<file path="config.mk">
export PLATFORM = asap7
export DESIGN_NAME = recursive_doubling_adder
export DESIGN_NICKNAME = d
export VERILOG_FILES = /design/src/rtl/rd_adder_pkg.sv /design/src/rtl/recursive_doubling_adder_prefix_net.sv /design/src/rtl/recursive_doubling_adder.sv
export SDC_FILE = /design/constraint.sdc
export NUM_CORES = 1
export LEC_CHECK = 0
export BUFFER_PORTS_ARGS = -buffer_cell BUFx2_ASAP7_75t_R
export CAP_MARGIN = 20
export CELL_PAD_IN_SITES_DETAIL_PLACEMENT = 0
export CELL_PAD_IN_SITES_GLOBAL_PLACEMENT = 1
export CORE_MARGIN = 0.5
export CORE_UTILIZATION = 40
export CORNER = BC
export DETAILED_ROUTE_END_ITERATION = 10
export PLACE_DENSITY_LB_ADDON = 0.1
export SLEW_MARGIN = 10
export SYNTH_ARGS = -nofsm -noshare
export SYNTH_HDL_FRONTEND = slang
export SYNTH_SLANG_ARGS = --single-unit
</file>
<file path="constraint.sdc">
# times in ps, capacitances in fF
create_clock -name clk -period 660 [get_ports clk]
set_clock_uncertainty 20 [all_clocks]
set_input_delay 66 -clock clk [delete_from_list [all_inputs] [get_ports clk]]
set_output_delay 66 -clock clk [all_outputs]
set_load 10 [all_outputs]
</file>
<file path="src/rtl/rd_adder_pkg.sv">
// Shared definitions for the recursive-doubling adder.
//   rd_status_t        : 2-bit carry status per prefix position (KILL/PROP/GEN)
//   RD_DEFAULT_WIDTH   : default operand width
//   rd_bit_status()    : status of one operand bit pair
//   rd_combine()       : prefix combine operator
//   rd_levels()        : number of combine levels needed for a given width
package rd_adder_pkg;

    typedef enum logic [1:0] {
        KILL = 2'b00,
        PROP = 2'b01,
        GEN  = 2'b10
    } rd_status_t;

    localparam int RD_DEFAULT_WIDTH = 32;

    function automatic rd_status_t rd_bit_status(input logic a_bit, input logic b_bit);
        rd_status_t s;
        if (a_bit & b_bit)
            s = GEN;
        else if (~a_bit & ~b_bit)
            s = KILL;
        else
            s = PROP;
        return s;
    endfunction

    // A propagating upper span defers to whatever the lower span resolved to;
    // a killing or generating upper span decides the carry on its own.
    function automatic rd_status_t rd_combine(input rd_status_t hi, input rd_status_t lo);
        return (hi == PROP) ? lo : hi;
    endfunction

    // WIDTH+1 positions (carry-in plus one per bit) need ceil(log2(WIDTH+1))
    // doubling steps before every span reaches position 0.
    function automatic int rd_levels(input int width);
        return $clog2(width + 1);
    endfunction

endpackage

</file>
<file path="src/rtl/recursive_doubling_adder_prefix_net.sv">
// rd_prefix_net: combinational recursive-doubling carry-status network.
//   a, b         : operands (WIDTH bits)
//   cin          : carry-in, seeds position 0
//   final_status : resolved status for positions 0..WIDTH; position i is the
//                  carry into bit i, position WIDTH is the carry out.
module rd_prefix_net
    import rd_adder_pkg::*;
#(
    parameter int WIDTH = RD_DEFAULT_WIDTH
) (
    input  logic                   cin,
    input  logic [WIDTH-1:0]       a,
    input  logic [WIDTH-1:0]       b,
    output logic [WIDTH:0][1:0]    final_status
);

    localparam int LEVELS = rd_levels(WIDTH);

    // lvl[j] holds the statuses entering combine level j; lvl[LEVELS] is final.
    rd_status_t lvl [LEVELS+1][WIDTH+1];

    assign lvl[0][0] = cin ? GEN : KILL;

    for (genvar i = 0; i < WIDTH; i++) begin : g_seed
        assign lvl[0][i+1] = rd_bit_status(a[i], b[i]);
    end

    for (genvar j = 0; j < LEVELS; j++) begin : g_level
        for (genvar p = 0; p <= WIDTH; p++) begin : g_pos
            if (p >= (1 << j)) begin : g_comb
                assign lvl[j+1][p] = rd_combine(lvl[j][p], lvl[j][p - (1 << j)]);
            end else begin : g_pass
                assign lvl[j+1][p] = lvl[j][p];
            end
        end
    end

    for (genvar p = 0; p <= WIDTH; p++) begin : g_out
        assign final_status[p] = lvl[LEVELS][p];
    end

endmodule

</file>
<file path="src/rtl/recursive_doubling_adder.sv">
// recursive_doubling_adder: A + B + Cin through a parallel-prefix carry network,
// with a single output register stage.
//   clk, rst_n : rising-edge clock, asynchronous active-low reset
//   in_valid   : operands on a/b/cin are meaningful this cycle
//   a, b, cin  : unsigned addends and carry-in
//   sum, cout  : registered (a+b+cin) mod 2^WIDTH and carry out
//   out_valid  : registered in_valid, qualifies sum/cout
module recursive_doubling_adder
    import rd_adder_pkg::*;
#(
    parameter int WIDTH = RD_DEFAULT_WIDTH
) (
    input  logic             clk,
    input  logic             rst_n,
    input  logic             in_valid,
    input  logic [WIDTH-1:0] a,
    input  logic [WIDTH-1:0] b,
    input  logic             cin,
    output logic [WIDTH-1:0] sum,
    output logic             cout,
    output logic             out_valid
);

    logic [WIDTH:0][1:0] final_status;
    logic [WIDTH-1:0]    carry;
    logic [WIDTH-1:0]    sum_next;
    logic                cout_next;

    rd_prefix_net #(
        .WIDTH (WIDTH)
    ) u_prefix_net (
        .cin          (cin),
        .a            (a),
        .b            (b),
        .final_status (final_status)
    );

    // After the last level no position is PROP, so GEN alone means carry.
    always_comb begin
        carry = '0;
        for (int i = 0; i < WIDTH; i++) begin
            carry[i] = (rd_status_t'(final_status[i]) == GEN);
        end
    end

    assign sum_next  = a ^ b ^ carry;
    assign cout_next = (rd_status_t'(final_status[WIDTH]) == GEN);

    // Result registers load every cycle; out_valid tells consumers which to use.
    always_ff @(posedge clk or negedge rst_n) begin
        if (!rst_n) begin
            sum       <= '0;
            cout      <= 1'b0;
            out_valid <= 1'b0;
        end else begin
            sum       <= sum_next;
            cout      <= cout_next;
            out_valid <= in_valid;
        end
    end

endmodule

</file>
======== Word level (Yosys, flattened, before mapping) ========
Cells that the tools add are included.
cells by class
  bitwise operators ....................... 130
  equality and inequality tests ........... 168
  muxes and demuxes ....................... 200
operator list
  operator              number
  $mux W2               168
  $eq A2 B1 Y1 const B  135
  $eq A2 B2 Y1 const B  33
  $and A1 B1 Y1         64
  $not A1 Y1            64
  $xor A32 B32 Y32      2
  $mux W1               32
storage, ports and cells
  register bits ........................... 34
  output and inout bits ................... 34

======== Logic depth before layout (Yosys ltp) ========
Gate-level depths: netlist (run 1).
  depth after elaboration ................. 17
  gate-level depth with buffers ........... 9
  depth with buffers taken out ............ 9

======== By module ========
From an unflattened synthesis (run 1), not the netlist that was laid out.
unflattened totals
  cell total of the unflattened synthesis .. 467
  area, all modules ....................... 58.145 µm²
modules (own cells, without submodules)
  module                    sequential area each (µm²)  cells each  area an instance (µm²)  times used
  recursive_doubling_adder  12.889                      199         29.947                  1
  rd_prefix_net             0.000                       268         28.198                  1

======== Least setup slack after synthesis (run 1) ========
Ideal clock, no wire load.
  path type ............................... input-to-reg
  start point ............................. input b[0]
  end point ............................... register sum[23]
  cell stages on the path ................. 9
  setup slack ............................. 374.2 ps
  setup time .............................. 14.7 ps
  required time ........................... 625.3 ps
  path buffers ............................ 0
  arrival ................................. 251.1 ps
  cells stage by stage .................... FAx1 INVx1 MAJx2 MAJx2 AO21x1 AO221x1 AO21x1 AO21x1 XOR2x2
on the way
  word-level cells in the longest chain between the ends .. 11
  elaborated cells between the ends (all ways) .. 12
RTL lines
  item                       line                            RTL
  start: declaration         recursive_doubling_adder.sv:17  input logic [WIDTH-1:0] b,
  $not A1 Y1                 rd_adder_pkg.sv:21              else if (~a_bit & ~b_bit)
  $and A1 B1 Y1              rd_adder_pkg.sv:21
  $mux W1                    rd_adder_pkg.sv:21
  $mux W2 (*)                rd_adder_pkg.sv:19              if (a_bit & b_bit)
  $eq A2 B1 Y1               rd_adder_pkg.sv:31              return (hi == PROP) ? lo : hi;
  $mux W2 (*) (4 in series)  rd_adder_pkg.sv:31
  $eq A2 B2 Y1 (*)           recursive_doubling_adder.sv:42  carry[i] = (rd_status_t'(final_status[i]) == GEN);
  $xor A32 B32 Y32 (*)       recursive_doubling_adder.sv:46  assign sum_next = a ^ b ^ carry;
  named net sum_next[23]     recursive_doubling_adder.sv:26  logic [WIDTH-1:0] sum_next;
  end signal: assignment     recursive_doubling_adder.sv:56  sum <= sum_next;
  end: declaration           recursive_doubling_adder.sv:19  output logic [WIDTH-1:0] sum,
Mark *: on every way through the listed nets, which the timed path passes. The rest lies on a longest branch.

======== Final worst setup path (run 1) ========
  start point ............................. input b[0]
  end point ............................... register sum[31]
on the way
  word-level cells in the longest chain between the ends .. 12
  elaborated cells between the ends (all ways) .. 13
RTL lines
  item                       line
  $not A1 Y1                 rd_adder_pkg.sv:21
  $and A1 B1 Y1              rd_adder_pkg.sv:21
  $mux W1                    rd_adder_pkg.sv:21
  $mux W2 (*)                rd_adder_pkg.sv:19
  $eq A2 B1 Y1               rd_adder_pkg.sv:31
  $mux W2 (*) (5 in series)  rd_adder_pkg.sv:31
  $eq A2 B2 Y1 (*)           recursive_doubling_adder.sv:42
  $xor A32 B32 Y32 (*)       recursive_doubling_adder.sv:46
  named net sum_next[31]     recursive_doubling_adder.sv:26
Marks and branches as above.

==> results of run 1 <==
[power breakdown]
| part | switching, mW | internal (mW) |
|---|---|---|
| registers | 0.00549 | 0.0905 |
| clock network | 0.0287 | 0.0360 |
| logic | 0.121 | 0.0876 |
| total | 0.156 | 0.214 |
[layout make-up]
cell class                      instances  area [µm²]  area share (%)
Clock buffer                            7       0.919            1.52
Clock inverter                          1      0.0875           0.145
Inverter                               43        1.88            3.11
Multi-Input combinational cell        283        33.4            55.3
Sequential cell                        34        12.9            21.3
Tap cell                               80        2.33            3.86
Tie cell                               34        1.49            2.46
Timing Repair Buffer                  102        7.44            12.3
[worst max path at each step]
stage	depth (start not counted)	end	startpoint
after floorplan	9	sum[23]	b[0]
after global placement	10	sum[31]	b[0]
after detailed placement	10	sum[23]	b[0]
after CTS	10	sum[23]	b[0]
after global routing	10	sum[31]	b[0]
final	10	sum[31]	b[0]
[metal layers]
layer | wire [µm] | part of all wire [%]
M5 | 30 | 3.2
M2 | 400 | 42
M6 | 0 | 0
M4 | 56 | 5.9
M7 | 0 | 0
M3 | 455 | 48
[Yosys cell counts (all sizes together), types with 2 or more instances]
master     count  area [µm²]
AND2          65        5.69
AND3          12        1.05
AND4           6       0.612
AO21          34        2.97
AO22           2       0.262
AO221          8        1.17
AOI21          6       0.700
AOI211         2       0.350
DFFASRHQN     34        12.9
INV           43        1.88
MAJ           30        3.94
NAND2          4       0.408
NOR2           3       0.262
OA21           9       0.919
OA211          8       0.933
OAI21          3       0.350
OR2            7       0.700
OR3            5       0.452
OR4            4       0.408
XNOR2         25        4.13
XOR2          45        7.25
[cell families (layout without fill, tap and decap cells)]
group	Yosys count	in the layout	share of synthesized area [%]
simple gates	107	107	20.2
compound gates	75	75	16.9
xor+xnor	70	70	23.5
buf+inv	44	153	4.07
flops	34	34	26.7
fa+ha+maj	31	31	8.57
other cells	1	34	0.0906
[registers in the layout, summed over array words and instances (netlist names)]
register   flops
cout           1
out_valid      1
sum           32
[metrics by stage]
stage,utilization (%),cells,area [µm²]
floorplan,-,395,49.7
CTS,51.2,583,60.4
detailed placement,50.4,575,59.4
global route,51.3,584,60.4
finish,51.3,584,60.4
global placement,50.4,575,59.4
[timing repair]
item                                   CTS  global route
hold buffers                             0             1
setup buffers                            0             0
resized for setup                        0             0
endpoints found under the hold margin    0             1
==> impl_results.md, run 1 <==
- DIE AREA: 144 µm²
- Pleak: 38.2 nW
- HP Start: in_valid
- M3 Track Usage GR: 16.2%
- Post-synthesis cell area: 48.3 µm²
- GR Util M2: 19.7%
- Most frequent cells in the layout: BUFx2 (102), AND2x2 (65), INVx1 (43), XOR2x2 (43)
- Vias: 3,553
- Routed WL: 943 µm
- Aggregate global-route resource usage: 8.17%
- CTS Root Cell: BUFx4
- Nets@finish: 572
- Hold_ws: 14.2 ps
- # rows: 40
- DR vias/cell: 6.08
- Crit path top cell by count: AO21x1
- Avg Inst Size Synth: 0.133 µm²
- M4 Usage GRT: 1.90%
- Gr busiest metal: M2
- Initial DRC Count: 49
- Vias in the first global route: 3,628
- Die Width: 12.0 µm
- Number of max-cap violations: 0
- RD Place Congestion: 0.529
- Pre-CTS setup slack: 345 ps
- DP HPWL: 811 µm
- ANT nets after route: 0
- Commonest register cell after synthesis: DFFASRHQNx1
- Final Max Slew Viols: 0
- Hold Path Stages: 2
- Largest net degree at the start of global routing: 35
- Die height: 12.0 µm
- Share of cells above drive strength 1: 58.1%
- I/O pin cnt: 102
- Slew Limit Headroom: 63.5%
- Clock net sink count: 34
- Final Power: 0.370 mW
- Crit share post-route: 41.3%
- Clock transition at path regs: 17 ps
- Syn Inst Count: 362
- Hold Path Class: in2reg
- Worst path max stage delay: 28 ps
- Final setup slack of the worst path: 388 ps
- Max Root-Sink Buffers: 2
- Crit path cell chain: BUFx2 -> FAx1 -> INVx1 -> MAJx2 -> MAJx2 -> AO21x1 -> AO221x1 -> AO21x1 -> AO21x1 -> XOR2x2
- Max Fclk: 3.67 GHz
- CORE AREA: 118 µm²
- CTS tree: done
- Worst Path Buf+Inv: 2
- First-pass detailed-route iteration total: 3
- Post-route setup TNS: 0 ps
- # DRC: 0
- Num CTS Buffers: 5
- First-pass GRT wire length: 1.57 mm
- Max VDD drop: 2630 µV
- Crit path kind: in2reg
- Slowest cell on the critical path: AO221x1
- Port bufs: 101
- # fillers: 682
- Hold EP: out_valid
- Tmin final: 272 ps
- Delay-heaviest family, CP: compound AO/OA/AOI/OAI gates
- Ant diodes: 0
- Pwr dens: 6120 mW/mm²
- Initial Utilization: 41.0%
- H-tree Lvls: 2
- Status: complete, no violations
- Critical Path End Type: register
- GRT overflow: 0
- Wirelength per Cell: 1.61 µm
- Area Overhead vs Synth: 25.1%
- Final setup viols: 0
- CP arrival: 280 ps
- RSZ-0062 raised after global routing: false
- Worst path required time: 668 ps
- Worst-path fanout max: 4
- Register bit total from synthesis: 34
- Asr flop ratio synth: 100%
- Sequential area share after synthesis: 26.7%
- Measured slew at the worst slew-check pin: 117 ps
- Warnings, synthesis: 1
- Unique masters post-synth: 33
- Worst setup SP type: primary input
- Commonest non-fill, non-tap cell in the layout: BUFx2
- Final hold viol count: 0
(Power assumes the default switching activity.)
==> inputs of run 2 (changes only) <==
--- a/config.mk
+++ b/config.mk
@@ -5,6 +5,7 @@
 export SDC_FILE = /design/constraint.sdc
 export NUM_CORES = 1
 export LEC_CHECK = 0
+export ABC_AREA = 1
 export BUFFER_PORTS_ARGS = -buffer_cell BUFx2_ASAP7_75t_R
 export CAP_MARGIN = 20
 export CELL_PAD_IN_SITES_DETAIL_PLACEMENT = 0
==> constraint.sdc (replaced) <==
# times in ps, capacitances in fF
create_clock -name clk -period 280 [get_ports clk]
set_clock_uncertainty 20 [all_clocks]
set_input_delay 28 -clock clk [delete_from_list [all_inputs] [get_ports clk]]
set_output_delay 28 -clock clk [all_outputs]
set_load 10 [all_outputs]
==> run 2 against run 1 <==
Against the previous run:
- sequential power up 140%
- flip-flop and latch count unchanged
- global-route usage is 0.40 points higher
- first-iteration DRC count is 59% lower
==> impl_results.md, run 2 <==
- # rows: 45 (+13%)
- Final core utilization: 50.3% (-1.0 points)
- Crit path kind: in2reg
- DP HPWL: 1.05 mm (+29%)
- Commonest non-fill, non-tap cell in the layout: BUFx2
- I/O pin cnt: 102 (unchanged)
- Post-synth top cells: AOI21x1 (79), INVx1 (66), NAND2x1 (63), NOR2x1 (63), OAI21x1 (48)
- Nets@finish: 714 (+25%)
- First-pass GRT wire length: 1.93 mm (+22%)
- Post-route setup TNS: 0 ps (unchanged)
- Final Max Slew Viols: 0 (unchanged)
- Vias in the first global route: 4,350 (+20%)
- CORE AREA: 148 µm² (+26%)
- Hold_ws: 1.32 ps (-12.9 ps)
- Clock transition at path regs: 15 ps (about the same)
- Area leader, netlist: DFFASRHQNx1
- GRT overflow: 0 (unchanged)
- CTS Root Cell: BUFx4
- Post-synthesis cell area: 60.0 µm² (+24%)
- Worst-path fanout max: 3 (-1)
- Crit share post-route: 67.9%
- Largest Register: sum
- Max Root-Sink Buffers: 2 (unchanged)
- CP arrival: 199 ps (-81 ps)
- Hold Path Class: in2reg
- Status: complete, no violations
- Die Width: 13.2 µm (+10%)
- Register bit total from synthesis: 34 (unchanged)
- Post-synth top area share: 21.5% (-5.2 points)
- Tmin final: 190 ps
- Wirelength per Cell: 1.58 µm (-2.3%)
- Area Overhead vs Synth: 24.2%
- Largest net degree at the start of global routing: 23 (-34%)
- # DRC: 0 (unchanged)
- FF+latch area: 12.9 µm² (unchanged)
- Resize count post-CTS: 0 (unchanged)
- Finished Cell Area: 74.5 µm² (+23%)
- Initial Utilization: 40.5% (-0.55 points)
- Placed cell areas: 71.4 µm² (+20%)
- # fillers: 843 (+24%)
- First-pass detailed-route iteration total: 3 (unchanged)
- Num CTS Buffers: 5 (unchanged)
- Hold Path Stages: 4 (+2)
- Pwr dens: 12,800 mW/mm² (+110%)
- Worst path required time: 289 ps (-379 ps)
- Critical Path End Type: register
- Die height: 13.2 µm (+10%)
- Slew Limit Headroom: 72.7% (+9.2 points)
- Hold EP: sum[30]
- Sequential area share after synthesis: 21.5% (-5.2 points)
- Most numerous cell in the Yosys netlist: AOI21x1
- Vias: 4,297 (+21%)
- Initial DRC Count: 20 (-59%)
- Final Power: 0.955 mW (+160%)
- Measured slew at the worst slew-check pin: 87.4 ps (-29.5 ps)
- Clock net sink count: 34 (unchanged)
- Most frequent cells in the layout: BUFx2 (131), AOI21x1 (79), INVx1 (66), NOR2x1 (63), NAND2x1 (63)
- Post-CTS Hold Fix Bufs: 29 (+29)
- HP Start: b[30]
- Synth top area cells: DFFASRHQNx1 (21%), AOI21x1 (15%), OAI21x1 (9.3%)
- Aggregate global-route resource usage: 8.57% (+0.40 points)
- Number of max-cap violations: 0 (unchanged)
- Largest registers: sum (32), cout (1), out_valid (1)
- Commonest register cell after synthesis: DFFASRHQNx1
- CTS tree: done
- Postcts setup bufs: 0 (unchanged)
- Asr flop ratio synth: 100% (unchanged)
- Warnings, synthesis: 1 (unchanged)
- RD Place Congestion: 0.533 (+0.81%)
- Largest register FFs: 32 (unchanged)
- Final hold viol count: 0 (unchanged)
- Multi-input logic area: 43.9 µm² (+31%)
- Unique masters post-synth: 22 (-33%)
- Final setup viols: 0 (unchanged)
- Syn Inst Count: 475 (+31%)
- Ant diodes: 0 (unchanged)
- Routed WL: 1.16 mm (+23%)
- Max Fclk: 5.26 GHz
- ANT nets after route: 0 (unchanged)
- H-tree Lvls: 2 (unchanged)
- Avg Inst Size Synth: 0.126 µm² (-5.4%)
- DIE AREA: 175 µm² (+22%)
- DR vias/cell: 5.84 (-4.0%)
- Max VDD drop: 2610 µV (-0.74%)
- Worst setup SP type: primary input
- Port bufs: 101 (unchanged)
- Pleak: 40.6 nW (+6.1%)
- RSZ-0062 raised after global routing: false
- Share of cells above drive strength 1: 37.2% (-21 points)
run 2: cell types whose count changed after synthesis, moves of 23 or more:
cell and change:
OAI21x1 +45, XOR2x2 -23, INVx1 +23, NOR2x1 +60, NAND2x1 +60, AOI21x1 +73
MAJx2 -30, AO21x1 -34, AND2x2 -62
run 2: critical path, cell delays in order:
cell and delay, ps:
BUFx2 11, BUFx2 14, BUFx2 15, FAx1 21, INVx1 15, NAND2x1 14, AOI21x1 11, AOI21x1 19
OAI21x1 14, AOI21x1 11, XOR2x2 25
run 2: routing by layer:
layer / track usage [%] / up-vias / part of all wire [%] / routed length [µm]
M6: 0 / 0 / 0 / 0
M5: 2.16 / 0 / 2.8 / 32
M1: - / 1774 / - / -
M2: 21.0 / 2272 / 42 / 488
M4: 1.83 / 58 / 7.1 / 82
M3: 16.7 / 193 / 48 / 558
M7: 0 / - / 0 / 0
run 2: how the worst max path moves through the flow:
stage	to	start	depth (start not counted)
3_5_place_dp	sum[17]	b[0]	9
5_1_grt	sum[17]	cin	11
4_1_cts	sum[17]	cin	11
2_1_floorplan	sum[27]	b[16]	8
3_3_place_gp	sum[12]	b[11]	9
6_report	sum[17]	cin	11
run 2: cell families after synthesis:
logic type	after synthesis	synth area share [%]
compound gates	129	25.2
other cells	1	0.0729
fa+ha+maj	1	0.340
simple gates	173	29.6
xor+xnor	66	17.9
flops	34	21.5
buf+inv	71	5.32
run 2: through the flow:
step | worst slack (ps) | instances
after floorplan | 93.3 | 508
after global placement | 64.6 | 699
after detailed placement | 63.9 | 699
after CTS | 89.6 | 736
after global routing | 84.7 | 736
final | 89.8 | 736
run 2: power by group:
part,switching [mW],internal [mW]
clock network,0.0654,0.0872
registers,0.0132,0.214
logic,0.379,0.195
total,0.458,0.497
run 2: cell type report:
cell class                      instances  area share [%]
Clock buffer                            8            1.33
Multi-Input combinational cell        369            58.9
Timing Repair Buffer                  130            12.7
Sequential cell                        34            17.3
Tap cell                               90            3.52
Tie cell                               34            2.00
Inverter                               71            4.28
==> inputs of run 3 (changes only) <==
==> constraint.sdc (replaced) <==
# times in ps, capacitances in fF
create_clock -name clk -period 160 [get_ports clk]
set_clock_uncertainty 20 [all_clocks]
set_input_delay 16 -clock clk [delete_from_list [all_inputs] [get_ports clk]]
set_output_delay 16 -clock clk [all_outputs]
set_load 10 [all_outputs]
==> run 3 against run 2 <==
Against the previous run:
- sequential share of layout area decreased by 2.3 points
- setup slack got worse by 87 ps
- design area increased by 15%
- critical path type unchanged
- via count up 11%
==> impl_results.md, run 3 (synthesis gave the netlist of run 2 again) <==
- Final setup viols: 0 (unchanged)
- Port bufs: 101 (unchanged)
- Share of cells above drive strength 1: 48.4% (+11 points)
- Pwr dens: 21,100 mW/mm² (+65%)
- Routed WL: 1.24 mm (+6.9%)
- Tmin final: 158 ps
- Largest registers: sum (32), cout (1), out_valid (1)
- Max VDD drop: 4290 µV (+64%)
- Ant diodes: 0 (unchanged)
- Slowest cell on the critical path: XNOR2x2
- Commonest non-fill, non-tap cell in the layout: BUFx2
- Number of max-cap violations: 0 (unchanged)
- Worst setup SP type: primary input
- Slew Limit Headroom: 82.0% (+9.3 points)
- Placed cell areas: 81.3 µm² (+14%)
- I/O pin cnt: 102 (unchanged)
- Wirelength per Cell: 1.45 µm (-8.2%)
- Initial Utilization: 40.5% (unchanged)
- # fillers: 880 (+4.4%)
- Largest register FFs: 32 (unchanged)
- CP arrival: 167 ps (-33 ps)
- Largest net degree at the start of global routing: 23 (unchanged)
- Crit share post-route: 98.5%
- # rows: 45 (unchanged)
- CORE AREA: 148 µm² (unchanged)
- RD Place Congestion: 0.535 (+0.30%)
- H-tree Lvls: 2 (unchanged)
- FF+latch area: 12.9 µm² (unchanged)
- Pleak: 49.8 nW (+23%)
- Final hold viol count: 0 (unchanged)
- Status: complete, no violations
- CTS tree: done
- Max Root-Sink Buffers: 2 (unchanged)
- Final Power: 1.82 mW (+90%)
- Finished Layout Cells: 857 (+16%)
- Largest Register: sum
- WP depth: 10 (-1)
- First-pass detailed-route iteration total: 2 (-1)
- Crit path top cell by count: BUFx2
- Nets@finish: 835 (+17%)
- Aggregate global-route resource usage: 9.26% (+0.69 points)
- Hold Path Class: in2reg
- Most frequent cells in the layout: BUFx2 (139), BUFx3 (108), AOI21x1 (79), INVx1 (64), NAND2x1 (61)
- Clock net sink count: 34 (unchanged)
- Area Overhead vs Synth: 43.1%
- Crit path to: sum[27]
- Initial DRC Count: 28 (+40%)
- CTS Root Cell: BUFx4
- GR Util M2: 21.4% (+0.37 points)
- GRT overflow: 0 (unchanged)
- Worst-path fanout max: 4 (+1)
- ANT nets after route: 0 (unchanged)
- Multi-input logic area: 44.4 µm² (+1.2%)
- Crit path kind: in2reg
- Measured slew at the worst slew-check pin: 57.7 ps (-29.7 ps)
- Dpl cells: 803 (+15%)
- Worst Path Buf+Inv: 2 (-2)
- DP HPWL: 1.12 mm (+6.6%)
- Critical path origin: a[24]
- # DRC: 0 (unchanged)
- Vias in the first global route: 4,828 (+11%)
- Final Max Slew Viols: 0 (unchanged)
- Worst path required time: 169 ps (-120 ps)
- DR vias/cell: 5.54 (-5.1%)
- Num CTS Buffers: 5 (unchanged)
- M3 Track Usage GR: 19.7% (+2.9 points)
- DIE AREA: 175 µm² (unchanged)
- Clock transition at path regs: 16 ps (about the same)
- Hold_ws: 0.624 ps (-0.697 ps)
- Crit path cell chain: BUFx2 -> BUFx2 -> XNOR2x2 -> NOR2x2 -> NAND2x2 -> NOR2x1 -> AND2x4 -> OAI21x1 -> NAND2x1 -> XNOR2x1
- Vias: 4,750 (+11%)
- Critical Path End Type: register
- First-pass GRT wire length: 2.12 mm (+9.8%)
- Delay-heaviest family, CP: simple AND/OR/NAND/NOR gates
- Max Fclk: 6.34 GHz
- Gr busiest metal: M2
- M4 Usage GRT: 1.67% (-0.16 points)
- Die height: 13.2 µm (unchanged)
- Finished Cell Area: 85.8 µm² (+15%)
- Worst path max stage delay: 32 ps (+7 ps)
- Die Width: 13.2 µm (unchanged)
run 3: changes by cell type in the layout (fill, tap and decap cells not counted), sizes merged:
cell | previous run | this run
BUF | 138 | 259
run 3: tightest hold or removal path: cells and delay by family:
family                    cells  cell delay, ps
xor gates and xnor gates      1              21
buffers and inverters         2              26
and+or+nand+nor               1               5
AOI/OAI and AO/OA             1               6
run 3: report_power, final:
part	internal [mW]	switching, mW
combinational	0.449	0.695
clock	0.153	0.120
sequential	0.375	0.0239
total	0.976	0.839
run 3: worst min path at each step:
stage               cells past startpoint        end  slack (ps)  startpoint
global placement                        1  out_valid          -3    in_valid
finish                                  5    sum[28]         0.6       b[28]
global route                            5    sum[28]         0.2       b[28]
floorplan                               0       cout         -21       rst_n
detailed placement                      1  out_valid          -3    in_valid
CTS                                     5    sum[28]        0.05       b[28]
run 3: through the flow:
step	setup slack, ps	util (%)	TNS (ps)
floorplan	-11.7	-	-147
global placement	-36.3	54.8	-814
CTS	1.55	57.5	0
detailed placement	-38.8	54.8	-842
global route	-0.152	57.9	-0.152
finish	2.39	57.9	0
run 3: layer usage:
metal / wire length [µm] / up-vias
M7: 0 / -
M1: - / 2016
M4: 56 / 59
M2: 510 / 2514
M3: 642 / 161
M6: 0 / 0
M5: 32 / 0
run 3: layout make-up:
| cell class | count | area share, % |
|---|---|---|
| sequential | 34 | 15.0 |
| timing repair buffer | 251 | 23.6 |
| tap | 90 | 3.06 |
| multi-input combinational | 369 | 51.7 |
| inverter | 71 | 3.75 |
| clock buffer | 8 | 1.16 |
| tie | 34 | 1.73 |
run 3: repair_timing:
item / CTS / global route
hold endpoints to repair: 52 / 0
pin swaps: 0 / 11
setup buffers: 0 / 6
resized for setup: 1 / 2
hold buffers: 41 / 0
endpoints found under the setup margin: 1 / 5
